<file path="src/rtl/display_scanner.sv">
// -----------------------------------------------------------------------------
// display_scanner
//
// Multiplexed driver for a 4-digit, 7-segment display. Each digit receives an
// equal time slot. The slot opens with a short blanking window, where every
// anode is off, to stop ghosting from the previous digit. After that window the
// selected digit is driven. New digit values wait in a pending register. They
// are transferred to the visible display register only at a frame boundary, so
// a frame never mixes old and new values.
//
// Parameters
//   CLOCK_FREQ   clk frequency in Hz
//   SCAN_HZ      full 4-digit frame refresh rate in Hz
//   BLANK_CYCLES blank cycles at the start of each digit slot
//
// Ports
//   clk       system clock
//   rst_n     asynchronous active-low reset
//   digits    four BCD digits, [3:0] = digit 0 (rightmost) .. [15:12] = digit 3
//   load      single-cycle strobe that captures digits into the pending register
//   blank_lz  leading-zero blanking enable (sampled live)
//   dp_mask   decimal-point enable per digit (sampled live)
//   seg       active-high segments, seg[0]=a .. seg[6]=g (registered)
//   an        active-low digit enables (registered)
//   dp        active-high decimal point for the selected digit (registered)
// -----------------------------------------------------------------------------
module display_scanner #(
    parameter int CLOCK_FREQ   = 10_000,
    parameter int SCAN_HZ      = 250,
    parameter int BLANK_CYCLES = 2
) (
    input  logic        clk,
    input  logic        rst_n,
    input  logic [15:0] digits,
    input  logic        load,
    input  logic        blank_lz,
    input  logic [3:0]  dp_mask,
    output logic [6:0]  seg,
    output logic [3:0]  an,
    output logic        dp
);

    localparam int SLOT  = CLOCK_FREQ / (SCAN_HZ * 4);
    localparam int CNT_W = (SLOT > 1) ? $clog2(SLOT) : 1;

    localparam logic [CNT_W-1:0] LAST_CNT  = CNT_W'(SLOT - 1);
    localparam logic [CNT_W-1:0] BLANK_CNT = CNT_W'(BLANK_CYCLES);

    // A slot must hold the whole blank window plus at least one drive cycle.
    if (SLOT < BLANK_CYCLES + 1) begin : g_slot_check
        $error("display_scanner: slot of %0d cycles cannot hold %0d blank cycles plus a drive cycle",
               SLOT, BLANK_CYCLES);
    end

    typedef enum logic {
        BLANK = 1'b0,
        DRIVE = 1'b1
    } state_t;

    logic [CNT_W-1:0] cnt_q, cnt_d;
    logic [1:0]       digit_q, digit_d;
    state_t           state_q, state_d;
    logic [15:0]      display_q, display_d;
    logic [15:0]      pend_q, pend_d;
    logic             pend_valid_q, pend_valid_d;
    logic [6:0]       seg_q, seg_d;
    logic [3:0]       an_q, an_d;
    logic             dp_q, dp_d;

    logic             wrap;
    logic             commit;
    logic [3:0]       zero_nib;
    logic [3:0]       zero_from;
    logic             suppress;
    logic [3:0]       cur_code;

    // Active-high segment pattern, g..a. Non-decimal codes show a dash.
    function automatic logic [6:0] decode(input logic [3:0] code);
        logic [6:0] pattern;
        case (code)
            4'd0:    pattern = 7'h3F;
            4'd1:    pattern = 7'h06;
            4'd2:    pattern = 7'h5B;
            4'd3:    pattern = 7'h4F;
            4'd4:    pattern = 7'h66;
            4'd5:    pattern = 7'h6D;
            4'd6:    pattern = 7'h7D;
            4'd7:    pattern = 7'h07;
            4'd8:    pattern = 7'h7F;
            4'd9:    pattern = 7'h6F;
            default: pattern = 7'h40;
        endcase
        return pattern;
    endfunction

    // Slot timing, blank/drive sequencing and the pending-to-display transfer.
    // The commit happens on the wrap from digit 3 back to digit 0. At that
    // point the previous frame has fully finished.
    always_comb begin
        wrap         = (cnt_q == LAST_CNT);
        commit       = wrap && (digit_q == 2'd3);
        cnt_d        = wrap ? '0 : cnt_q + CNT_W'(1);
        digit_d      = wrap ? digit_q + 2'd1 : digit_q;
        state_d      = state_q;
        display_d    = display_q;
        pend_d       = pend_q;
        pend_valid_d = pend_valid_q;

        case (state_q)
            BLANK: if (cnt_d >= BLANK_CNT) state_d = DRIVE;
            DRIVE: if (wrap && (BLANK_CYCLES > 0)) state_d = BLANK;
            default: state_d = BLANK;
        endcase

        if (commit && pend_valid_q) begin
            display_d    = pend_q;
            pend_valid_d = 1'b0;
        end

        // When a load arrives on the commit edge, the older pending value is
        // committed above and this load becomes the new pending value.
        if (load) begin
            pend_d       = digits;
            pend_valid_d = 1'b1;
        end
    end

    // Output decode from the current state. Registering the result adds one
    // cycle of delay, and that delay is the same for every slot.
    // Leading-zero suppression applies to digit i (i >= 1) when that digit and
    // every digit above it are zero.
    always_comb begin
        zero_nib[0]  = (display_q[3:0]   == 4'd0);
        zero_nib[1]  = (display_q[7:4]   == 4'd0);
        zero_nib[2]  = (display_q[11:8]  == 4'd0);
        zero_nib[3]  = (display_q[15:12] == 4'd0);
        zero_from[3] = zero_nib[3];
        zero_from[2] = zero_nib[2] & zero_from[3];
        zero_from[1] = zero_nib[1] & zero_from[2];
        zero_from[0] = zero_nib[0] & zero_from[1];
        suppress     = blank_lz && (digit_q != 2'd0) && zero_from[digit_q];
        cur_code     = display_q[{digit_q, 2'b00} +: 4];

        seg_d = 7'h00;
        an_d  = 4'hF;
        dp_d  = 1'b0;

        if ((state_q == DRIVE) && !suppress) begin
            seg_d = decode(cur_code);
            an_d  = ~(4'b0001 << digit_q);
            dp_d  = dp_mask[digit_q];
        end
    end

    // State, datapath and output registers.
    always_ff @(posedge clk or negedge rst_n) begin
        if (!rst_n) begin
            cnt_q        <= '0;
            digit_q      <= 2'd0;
            state_q      <= BLANK;
            display_q    <= 16'h0000;
            pend_q       <= 16'h0000;
            pend_valid_q <= 1'b0;
            seg_q        <= 7'h00;
            an_q         <= 4'hF;
            dp_q         <= 1'b0;
        end else begin
            cnt_q        <= cnt_d;
            digit_q      <= digit_d;
            state_q      <= state_d;
            display_q    <= display_d;
            pend_q       <= pend_d;
            pend_valid_q <= pend_valid_d;
            seg_q        <= seg_d;
            an_q         <= an_d;
            dp_q         <= dp_d;
        end
    end

    assign seg = seg_q;
    assign an  = an_q;
    assign dp  = dp_q;

endmodule

</file>
<file path="config.mk">
export PLATFORM = ihp-sg13g2
export DESIGN_NAME = display_scanner
export DESIGN_NICKNAME = d
export VERILOG_FILES = /design/src/rtl/display_scanner.sv
export SDC_FILE = /design/constraint.sdc
export NUM_CORES = 1
export LEC_CHECK = 0
export ABC_CLOCK_PERIOD_IN_PS = 1750
export BUFFER_PORTS_ARGS = -buffer_cell sg13g2_buf_4
export CAP_MARGIN = 20
export CORE_UTILIZATION = 50
export CTS_BUF_LIST = sg13g2_buf_4
export DETAILED_ROUTE_END_ITERATION = 7
export GPL_TIMING_DRIVEN = 0
export PLACE_DENSITY_LB_ADDON = 0.05
export SLEW_MARGIN = 15
export SYNTH_ARGS = -nofsm -noshare
export SYNTH_HDL_FRONTEND = slang
export SYNTH_SLANG_ARGS = --single-unit
</file>
<file path="constraint.sdc">
create_clock -name clk -period 1.75 [get_ports clk]
set_input_delay 0.175 -clock clk [delete_from_list [all_inputs] [get_ports clk]]
set_output_delay 0.175 -clock clk [all_outputs]
set_load 0.01 [all_outputs]
</file>
==> metrics.md, run 1 <==
| Metric | Value |
|---|---|
| Routed wl Metal4 | 112 µm |
| Highest clock rate | 621.0 MHz |
| Core box area | 0.007929 mm² |
| Clock transition at path regs | 50 ps |
| Final hold vios | 0 |
| Max-Cap Viols | 0 |
| Post-route ant nets | 0 |
| Worst-margin pin slew | 463.0 ps |
| Port bufs | 34 |
| Clock latency on the worst-skew pair | 230 ps |
| Critical path depth | 8 |
| Fin crit share | 92.02% |
| Nets | 264 |
| Row count | 23 |
| GRT overflow | 0 |
| Hold Crit Depth | 2 |
| Max IR drop VDD | 3.707 mV |
| Pins over their fanout limit | 0 |
| # clock sinks | 52 |
| Layout Skew | 3.906 ps |
| Top FF cell, synth | dfrbpq_1 |
| CTS Root Cell | buf_4 |
| TNS Setup | 0 ps |
| Antenna cells | 0 |
| Initial drt markers | 72 |
| Min Tclk post-route | 1610 ps |
| Commonest non-fill, non-tap cells in the layout | dfrbpq_1 (52), buf_4 (43), mux2_1 (26) |
| Hold crit path type | in -> reg |
| Area growth syn-to-layout | 18.21% |
| Worst-path maximum fanout | 8 |
| CTS tree | built |
| R2r worst-path depth | 8 |
| Largest stage delay, worst path | 310 ps |
| Metal2 WL | 3612 µm |
| Final setup vio count | 0 |
| Num tapcells | 0 |
| Crit-path most repeated cell | buf_1 |
| Cts repair resizes | 0 |
| Vias | 1484 |
| Pleak | 0.2195 µW |
| Cell Area, Synth | 0.004224 mm² |
| Yosys top cell area share | 60.31% |
| Syn Nets | 202 |
| YS warnings | 1 |
| Seq cells post-synth | 52 |
| RSZ-0062 raised after global routing | no |
| GRT Total Usage | 6.133% |
| Initial antenna violation count | 0 |
| Max clock buf depth | 2 |
| Die Footprint | 0.01611 mm² |
| Synth area leaders | dfrbpq_1 (60%), mux2_1 (11%), mux4_1 (4.5%) |
| Synthesized instance count | 178 |
| Post-CTS setup buffer count | 0 |
| DRT Wirelength | 6505 µm |
| Largest area contributor in the netlist | dfrbpq_1 |
| Drt first pass iters | 4 |
| Crit path cell chain | buf_16 -> buf_1 -> mux4_1 -> buf_1 -> buf_1 -> nor2_1 -> a21oi_1 -> nor4_1 |
| Synth cell types | 25 |
| Pwr per Cell Area | 470.3 mW/mm² |
| Initial Utilization | 53.27% |
| Metal3 wire len | 2781 µm |
| Worst EP required | 1840 ps |
| Outcome | completed |
| Via density | 6.132 |
| Commonest non-fill, non-tap cell in the layout | dfrbpq_1 |
| Top Ports | 36 |
| Num CTS Buffers | 9 |
| Die Y | 126.9 µm |
| Worst path bufs/invs | 4 |
| H-tree Lvls | 3 |
| Global-route wire length before repair | 10620 µm |
| Relative slew slack | 81.53% |
| Post-synthesis sequential area ratio | 60.31% |
| Final HPWL from detailed placement | 5223 µm |
| GPL Wtd Cong | 0.4733 |
| Vias in the first global route | 1579 |
| WS Path Type | reg -> reg |
| Post-route setup slack | 139.7 ps |
| Crit path DAT | 1700 ps |
| Share of cells above drive strength 1 | 22.31% |
| Routed WL per cell | 26.88 µm |
| CTS Hold Bufs | 0 |
| DRC errors left | 0 |
| Max Transition Viols Final | 0 |
| Placement Setup Slack | 147.6 ps |
| Pin count of the biggest net entering global routing | 9 |
| Synth Area per Inst | 23.73 µm² |
| Top delay family on crit path | buffers and inverters |
| Worst Setup Start Kind | register |
| Worst setup EP type | register |
| Horiz. Die Dim | 126.9 µm |
| CP max-delay cell | mux4_1 |
| Total power | 2348 µW |
## routing by layer
metal	share of wire, %	GRT usage [%]	up-vias
Metal1	-	-	804
Metal2	56	16.46	654
Metal3	43	8.977	26
Metal4	1.7	0	0
Metal5	0	0	-
## cell type report
class	count	area [µm²]
Timing Repair Buffer	51	616.9
Clock buffer	9	130.6
Multi-Input combinational cell	102	1439
Sequential cell	52	2547
Buffer	8	150.6
Clock inverter	4	21.77
Inverter	16	87.09
Fill cell	383	2936
## Yosys cell counts, types with 3 or more instances
cell      instances
buf_1             5
xnor2_1           5
nor3_1            7
or2_1             3
nand3_1           4
nand2b_1          5
inv_1            16
mux2_1           26
a21oi_1           7
nor4_1           10
o21ai_1           5
dfrbpq_1         52
nand2_1           8
mux2_2            6
mux4_1            5
## kinds of logic (layout without fill, tap and decap cells)
family,Yosys count,in the layout,synth area share [%]
multiplexers,37,37,18.51
AO/OA/AOI/OAI,17,17,4.122
XOR/XNOR,5,5,1.718
flip-flops,52,52,60.31
buffers and inverters,24,88,5.627
AND/OR/NAND/NOR,43,43,9.708
## per-stage QoR
stage / cells / util [%] / hold WS [ps] / instance area (µm²)
3_3_place_gp: 212 / 59.50 / 296.2 / 4717
5_1_grt: 242 / 62.97 / 103.4 / 4993
6_report: 242 / 62.97 / 133.4 / 4993
4_1_cts: 242 / 62.97 / 124.2 / 4993
2_1_floorplan: 178 / - / 272.0 / 4224
3_5_place_dp: 229 / 61.05 / 298.6 / 4841
## worst register-to-register path, stage by stage (launching register included)
cell and delay (ps):
dfrbpq_1 250, buf_16 110, buf_1 240, mux4_1 310, buf_1 100, buf_1 140, nor2_1 140, a21oi_1 60
nor4_1 130
## state kept, by name (all words and copies together), names as in the netlist
name and count:
pend_valid_q 1, dp 1, state_q 1, pend_q 16, an 4, seg 7
cnt_q 4, digit_q 2, display_q 16
## worst paths after layout
check	startpoint	endpoint	slack [ps]
max	digit_q[1]$_DFFE_PN0P_	seg[5]$_DFF_PN0_	140
min	digits[11]	pend_q[11]$_DFFE_PN0P_	130
max in group asynchronous	rst_n	display_q[14]$_DFFE_PN0P_	1170
min in group asynchronous	rst_n	seg[5]$_DFF_PN0_	280
max reg2reg	digit_q[1]$_DFFE_PN0P_	seg[5]$_DFF_PN0_	140
min reg2reg	pend_valid_q$_DFFE_PN0P_	pend_valid_q$_DFFE_PN0P_	310
## power by group
group / switching, µW / total (µW) / internal, µW
clock network: 240 / 437 / 196
registers: 34.7 / 1710 / 1680
logic: 77.5 / 198 / 120
No activity file was read; power rests on OpenSTA's default activity.
==> run 2, diff against run 1 <==
ABC_CLOCK_PERIOD_IN_PS = 1400   (was 1750)
clock period = 1.4 ns   (was 1.75 ns; I/O delays follow)
==> metrics.md, run 2 (synthesis results as in run 1) <==
| Metric | Value |
|---|---|
| Clock latency on the worst-skew pair | 230 ps (about the same) |
| Area growth syn-to-layout | 18.90% |
| Top Ports | 36 (unchanged) |
| Antenna cells | 0 (unchanged) |
| Initial Utilization | 53.27% (unchanged) |
| Highest clock rate | 760.7 MHz (+22%) |
| DP Area | 0.004841 mm² (unchanged) |
| Die Y | 126.9 µm (unchanged) |
| Vias in the first global route | 1589 (+0.63%) |
| Commonest non-fill, non-tap cell in the layout | dfrbpq_1 |
| Global-route wire length before repair | 10680 µm (+0.54%) |
| Routed WL per cell | 27.44 µm (+2.1%) |
| Fin crit share | 93.90% (+1.9 points) |
| Max Transition Viols Final | 0 (unchanged) |
| Max-Cap Viols | 0 (unchanged) |
| Outcome | completed |
| Worst-path maximum fanout | 8 (unchanged) |
| Initial antenna violation count | 0 (unchanged) |
| DRC errors left | 0 (unchanged) |
| Hold crit path type | in -> reg |
| Metal2 WL | 3733 µm (+3.3%) |
| Max clock buf depth | 2 (unchanged) |
| Clock transition at path regs | 50 ps (about the same) |
| Pin count of the biggest net entering global routing | 9 (unchanged) |
| Nets | 264 (unchanged) |
| Max IR drop VDD | 5.489 mV (+48%) |
| Num tapcells | 0 (unchanged) |
| Worst EP required | 1480 ps (-360 ps) |
| Worst Setup Start Kind | register |
| GRT overflow | 0 (unchanged) |
| Num CTS Buffers | 9 (unchanged) |
| Share of cells above drive strength 1 | 24.38% (+2.1 points) |
| Metal3 wire len | 2759 µm (-0.79%) |
| # clock sinks | 52 (unchanged) |
| Min Tclk post-route | 1315 ps (-295.6 ps) |
| Core box area | 0.007929 mm² (unchanged) |
| Horiz. Die Dim | 126.9 µm (unchanged) |
| GRT Total Usage | 6.171% (+0.038 points) |
| Via density | 6.186 (+0.88%) |
| Final hold vios | 0 (unchanged) |
| Post-route ant nets | 0 (unchanged) |
| Worst setup EP type | register |
| CTS Hold Bufs | 0 (unchanged) |
| Final setup vio count | 0 (unchanged) |
| Die Footprint | 0.01611 mm² (unchanged) |
| Finished Cell Area | 0.005022 mm² (+0.58%) |
| Final HPWL from detailed placement | 5223 µm (unchanged) |
| Pleak | 0.2179 µW (-0.75%) |
| Layout Skew | 4.091 ps (+0.1847 ps) |
| Routed wl Metal4 | 143 µm (+28%) |
| Row count | 23 (unchanged) |
| Port bufs | 34 (unchanged) |
| CTS tree | built |
| Non-filler cells, final | 242 (unchanged) |
| Relative slew slack | 90.80% (+9.3 points) |
| H-tree Lvls | 3 (unchanged) |
| GPL Wtd Cong | 0.4733 (unchanged) |
| Pwr per Cell Area | 585.1 mW/mm² (+24%) |
| Crit path DAT | 1400 ps (-300 ps) |
| DRT Wirelength | 6641 µm (+2.1%) |
| Pins over their fanout limit | 0 (unchanged) |
| TNS Setup | 0 ps (unchanged) |
| Vias | 1497 (+0.88%) |
| Commonest non-fill, non-tap cells in the layout | dfrbpq_1 (51), buf_4 (45), mux2_1 (26) |
| Inst Count DP | 229 (unchanged) |
| WS Path Type | reg -> reg |
| CTS Root Cell | buf_4 |
| Worst-margin pin slew | 230.8 ps (-232.2 ps) |
| Drt first pass iters | 4 (unchanged) |
| Initial drt markers | 52 (-28%) |
## run 2: cell count changes in the layout (fill, tap and decap cells not counted)
cell / delta
dfrbpq_1: -1
nor4_1: -1
dfrbpq_2: +1
buf_1: -3
nor4_2: +1
buf_2: +1
buf_4: +2
## run 2: final cells by class
type / count / area [µm²]
inverter: 16 / 87.09
clock inverter: 4 / 21.77
sequential: 52 / 2549
clock buffer: 9 / 130.6
buffer: 7 / 143.3
multi-input combinational: 102 / 1450
timing repair buffer: 52 / 640.5
fill: 382 / 2907
## run 2: worst max-delay path, cell delays in order, from the launching register on
cell	delay [ps]
dfrbpq_2	220
buf_16	80
buf_4	130
mux4_1	300
buf_4	120
o21ai_1	100
o21ai_1	90
nor4_2	120
## run 2: what timing repair did
action / 4_1_cts / 5_1_grt
pin swaps: 1 / 0
endpoints found under the setup margin: 15 / 14
resized for setup: 3 / 4
setup buffers: 1 / 0
## run 2: final timing paths
| kind | start | to | slack [ps] | cells past startpoint |
|---|---|---|---|---|
| worst max-delay path | digit_q[1]$_DFFE_PN0P_ | seg[3]$_DFF_PN0_ | 90 | 7 |
| worst min-delay path | digits[11] | pend_q[11]$_DFFE_PN0P_ | 100 | 2 |
| worst max register to register | digit_q[1]$_DFFE_PN0P_ | seg[3]$_DFF_PN0_ | 90 | 7 |
| worst min register to register | pend_valid_q$_DFFE_PN0P_ | pend_valid_q$_DFFE_PN0P_ | 310 | 2 |
| max in group asynchronous | rst_n | display_q[14]$_DFFE_PN0P_ | 860 | 3 |
| min in group asynchronous | rst_n | seg[5]$_DFF_PN0_ | 250 | 2 |
## run 2: power by group
part	switching [µW]	internal, µW	total (µW)
Sequential	43.7	2100	2140
Combinational	99.1	152	251
Clock	299	245	545
Total	442	2500	2940
## run 2: per-layer routing
layer	vias to the layer above	global-route usage, %	part of all wire (%)
Metal5	-	0	0.075
Metal3	34	8.977	42
Metal2	653	16.64	56
Metal4	2	0	2.2
Metal1	808	-	-
## run 2: through the flow
step	total power, µW	hold WS [ps]	setup WS (ps)	util, %
global route	3050	68.43	-11.90	63.34
floorplan	2280	237.0	191.3	-
CTS	2955	89.20	5.061	63.18
detailed placement	2416	298.6	-202.4	61.05
global placement	2393	296.2	83.88	59.50
finish	2939	98.70	85.35	63.34
==> run 3, diff against run 2 <==
CORE_MARGIN = 30   (was default)
CORE_UTILIZATION = 52   (was 50)
==> metrics.md, run 3 (synthesis results as in run 1) <==
| Metric | Value |
|---|---|
| Outcome | completed |
| Vias | 1549 (+3.5%) |
| Die Y | 150.1 µm (+18%) |
| Worst reg-to-reg setup slack | 50 ps (-30 ps) |
| GRT overflow | 0 (unchanged) |
| Core box area | 0.007804 mm² (-1.6%) |
| Hold Crit Start | digits[3] |
| Max-Cap Viols | 0 (unchanged) |
| Register area | 0.002549 mm² (unchanged) |
| CTS Root Cell | buf_4 |
| Initial antenna violation count | 0 (unchanged) |
| Top Ports | 36 (unchanged) |
| Pleak | 0.2093 µW (-3.9%) |
| Commonest non-fill, non-tap cell in the layout | dfrbpq_1 |
| Crit path DAT | 1430 ps (+30 ps) |
| Largest stage delay, worst path | 240 ps (-60 ps) |
| Final HPWL from detailed placement | 5623 µm (+7.6%) |
| Worst setup EP type | register |
| Port bufs | 34 (unchanged) |
| DP Area | 0.004841 mm² (unchanged) |
| Row count | 23 (unchanged) |
| Hold Crit Depth | 2 (unchanged) |
| Fillers | 369 (-3.4%) |
| Routed WL per cell | 29.55 µm (+7.7%) |
| Commonest non-fill, non-tap cells in the layout | dfrbpq_1 (51), buf_4 (45), mux2_1 (26) |
| CTS tree | built |
| Nets | 265 (+0.38%) |
| Area of the multi-input gates | 0.001453 mm² (+0.25%) |
| Non-filler cells, final | 243 (+0.41%) |
| Antenna cells | 0 (unchanged) |
| Area growth syn-to-layout | 19.16% |
| Pwr per Cell Area | 586.7 mW/mm² (+0.26%) |
| Logic pwr share | 8.7% (+0.2 points) |
| Hold crit path type | in -> reg |
| Min Tclk post-route | 1347 ps (+32.32 ps) |
| Pin count of the biggest net entering global routing | 9 (unchanged) |
| Global-route wire length before repair | 10770 µm (+0.88%) |
| Num tapcells | 0 (unchanged) |
| Clock transition at path regs | 50 ps (about the same) |
| Reg-to-Reg End | seg[3]$_DFF_PN0_ |
| Crit path cell chain | buf_16 -> buf_4 -> mux4_1 -> buf_1 -> buf_4 -> o21ai_1 -> o21ai_1 -> nor4_2 |
| CP max-delay cell | mux4_1 |
| Sw Ratio | 15.41% (+0.37 points) |
| Worst hold endpoint | pend_q[3]$_DFFE_PN0P_ |
| WS Path Type | reg -> reg |
| Die Footprint | 0.02254 mm² (+40%) |
| Layout Skew | 2.124 ps (-1.967 ps) |
| Sequential power share | 72.6% (-0.3 points) |
| Sw power | 455.0 µW (+3.0%) |
| H-tree Lvls | 3 (unchanged) |
| Share of cells above drive strength 1 | 24.69% (+0.31 points) |
| CTS Hold Bufs | 0 (unchanged) |
| DRC errors left | 0 (unchanged) |
| Reg2Reg Launch Point | digit_q[1]$_DFFE_PN0P_ |
| Max clock buf depth | 2 (unchanged) |
| Clock power share | 18.7% (+0.2 points) |
| GPL Wtd Cong | 0.4863 (+2.7%) |
| Via density | 6.374 (+3.0%) |
| Initial drt markers | 127 (+140%) |
| Inst Count DP | 229 (unchanged) |
| Max Transition Viols Final | 0 (unchanged) |
| Worst-margin pin slew | 261.8 ps (+31.01 ps) |
| Final setup vio count | 0 (unchanged) |
| Fin crit share | 96.21% (+2.3 points) |
| Vias in the first global route | 1571 (-1.1%) |
| DRT Wirelength | 7180 µm (+8.1%) |
| Internal power | 2498 µW (about the same) |
| Finished Cell Area | 0.005033 mm² (+0.22%) |
| Highest clock rate | 742.4 MHz (-2.4%) |
| GRT Total Usage | 4.431% (-1.7 points) |
| Drt first pass iters | 4 (unchanged) |
| Top delay family on crit path | buffers and inverters |
| Initial Utilization | 54.13% (+0.85 points) |
| Final hold vios | 0 (unchanged) |
| Num CTS Buffers | 9 (unchanged) |
| Clock latency on the worst-skew pair | 230 ps (about the same) |
| Horiz. Die Dim | 150.1 µm (+18%) |
| Pins over their fanout limit | 0 (unchanged) |
| Relative slew slack | 89.56% (-1.2 points) |
| Max IR drop VDD | 3.414 mV (-38%) |
| R2r worst-path depth | 8 (+1) |
| WHS | 97.64 ps (-1.054 ps) |
| Worst path bufs/invs | 4 (+1) |
| Worst Setup Start Kind | register |
| Worst EP required | 1480 ps (about the same) |
| Worst-path maximum fanout | 8 (unchanged) |
| Post-route ant nets | 0 (unchanged) |
| # clock sinks | 52 (unchanged) |
==> run 3: cell types whose count changed in the layout (fill, tap and decap cells not counted) <==
cell / previous run / this run
buf_1: 19 / 20
nor2_1: 2 / 1
nor2_2: 0 / 1
==> run 3: power by group through the flow <==
stage / logic (µW) / registers, µW / clock network [µW]
5_1_grt: 278 / 2150 / 616
3_5_place_dp: 252 / 2170 / 0
2_1_floorplan: 123 / 2160 / 0
4_1_cts: 254 / 2150 / 562
6_report: 257 / 2140 / 551
3_3_place_gp: 231 / 2160 / 0
==> run 3: metrics by stage <==
stage | power, µW | setup TNS (ps) | utilization, % | setup WS [ps]
2_1_floorplan | 2280 | 0 | - | 191.3
3_3_place_gp | 2396 | 0 | 60.45 | 72.68
3_5_place_dp | 2421 | -2114 | 62.03 | -192.4
4_1_cts | 2962 | 0 | 64.19 | 3.789
5_1_grt | 3047 | -28.45 | 64.50 | -28.45
6_report | 2953 | 0 | 64.50 | 53.03
==> run 3: final cells by class <==
class | count | area share [%]
Clock inverter | 4 | 0.4326
Sequential cell | 52 | 50.65
Timing Repair Buffer | 52 | 12.73
Buffer | 8 | 2.992
Multi-Input combinational cell | 102 | 28.88
Clock buffer | 9 | 2.596
Inverter | 16 | 1.730
==> run 3: repair_timing <==
action                     CTS  global route
gates resized for setup      3             5
pin swaps                    1             0
setup buffers                1             0
setup endpoints to repair   15            14
==> run 3: worst reg2reg max path, stage delays in order (launching register included) <==
cell and delay [ps]:
dfrbpq_2 220, buf_16 80, buf_4 120, mux4_1 240, buf_1 100, buf_4 110, o21ai_1 100, o21ai_1 100
nor4_2 130
==> run 3: worst max-delay path by stage <==
stage,from,to,depth (start not counted)
global route,digit_q[1]$_DFFE_PN0P_,seg[3]$_DFF_PN0_,8
floorplan,digit_q[1]$_DFFE_PN0P_,display_q[14]$_DFFE_PN0P_,5
finish,digit_q[1]$_DFFE_PN0P_,seg[3]$_DFF_PN0_,8
detailed placement,digit_q[1]$_DFFE_PN0P_,seg[3]$_DFF_PN0_,8
global placement,digit_q[1]$_DFFE_PN0P_,display_q[13]$_DFFE_PN0P_,5
CTS,digit_q[1]$_DFFE_PN0P_,seg[3]$_DFF_PN0_,8
==> run 3: layer usage <==
metal	wire (µm)	global-route usage, %	up-vias
Metal1	-	-	815
Metal2	4047	11.81	700
Metal3	2931	6.524	34
Metal4	202	0	0
Metal5	0	0	-
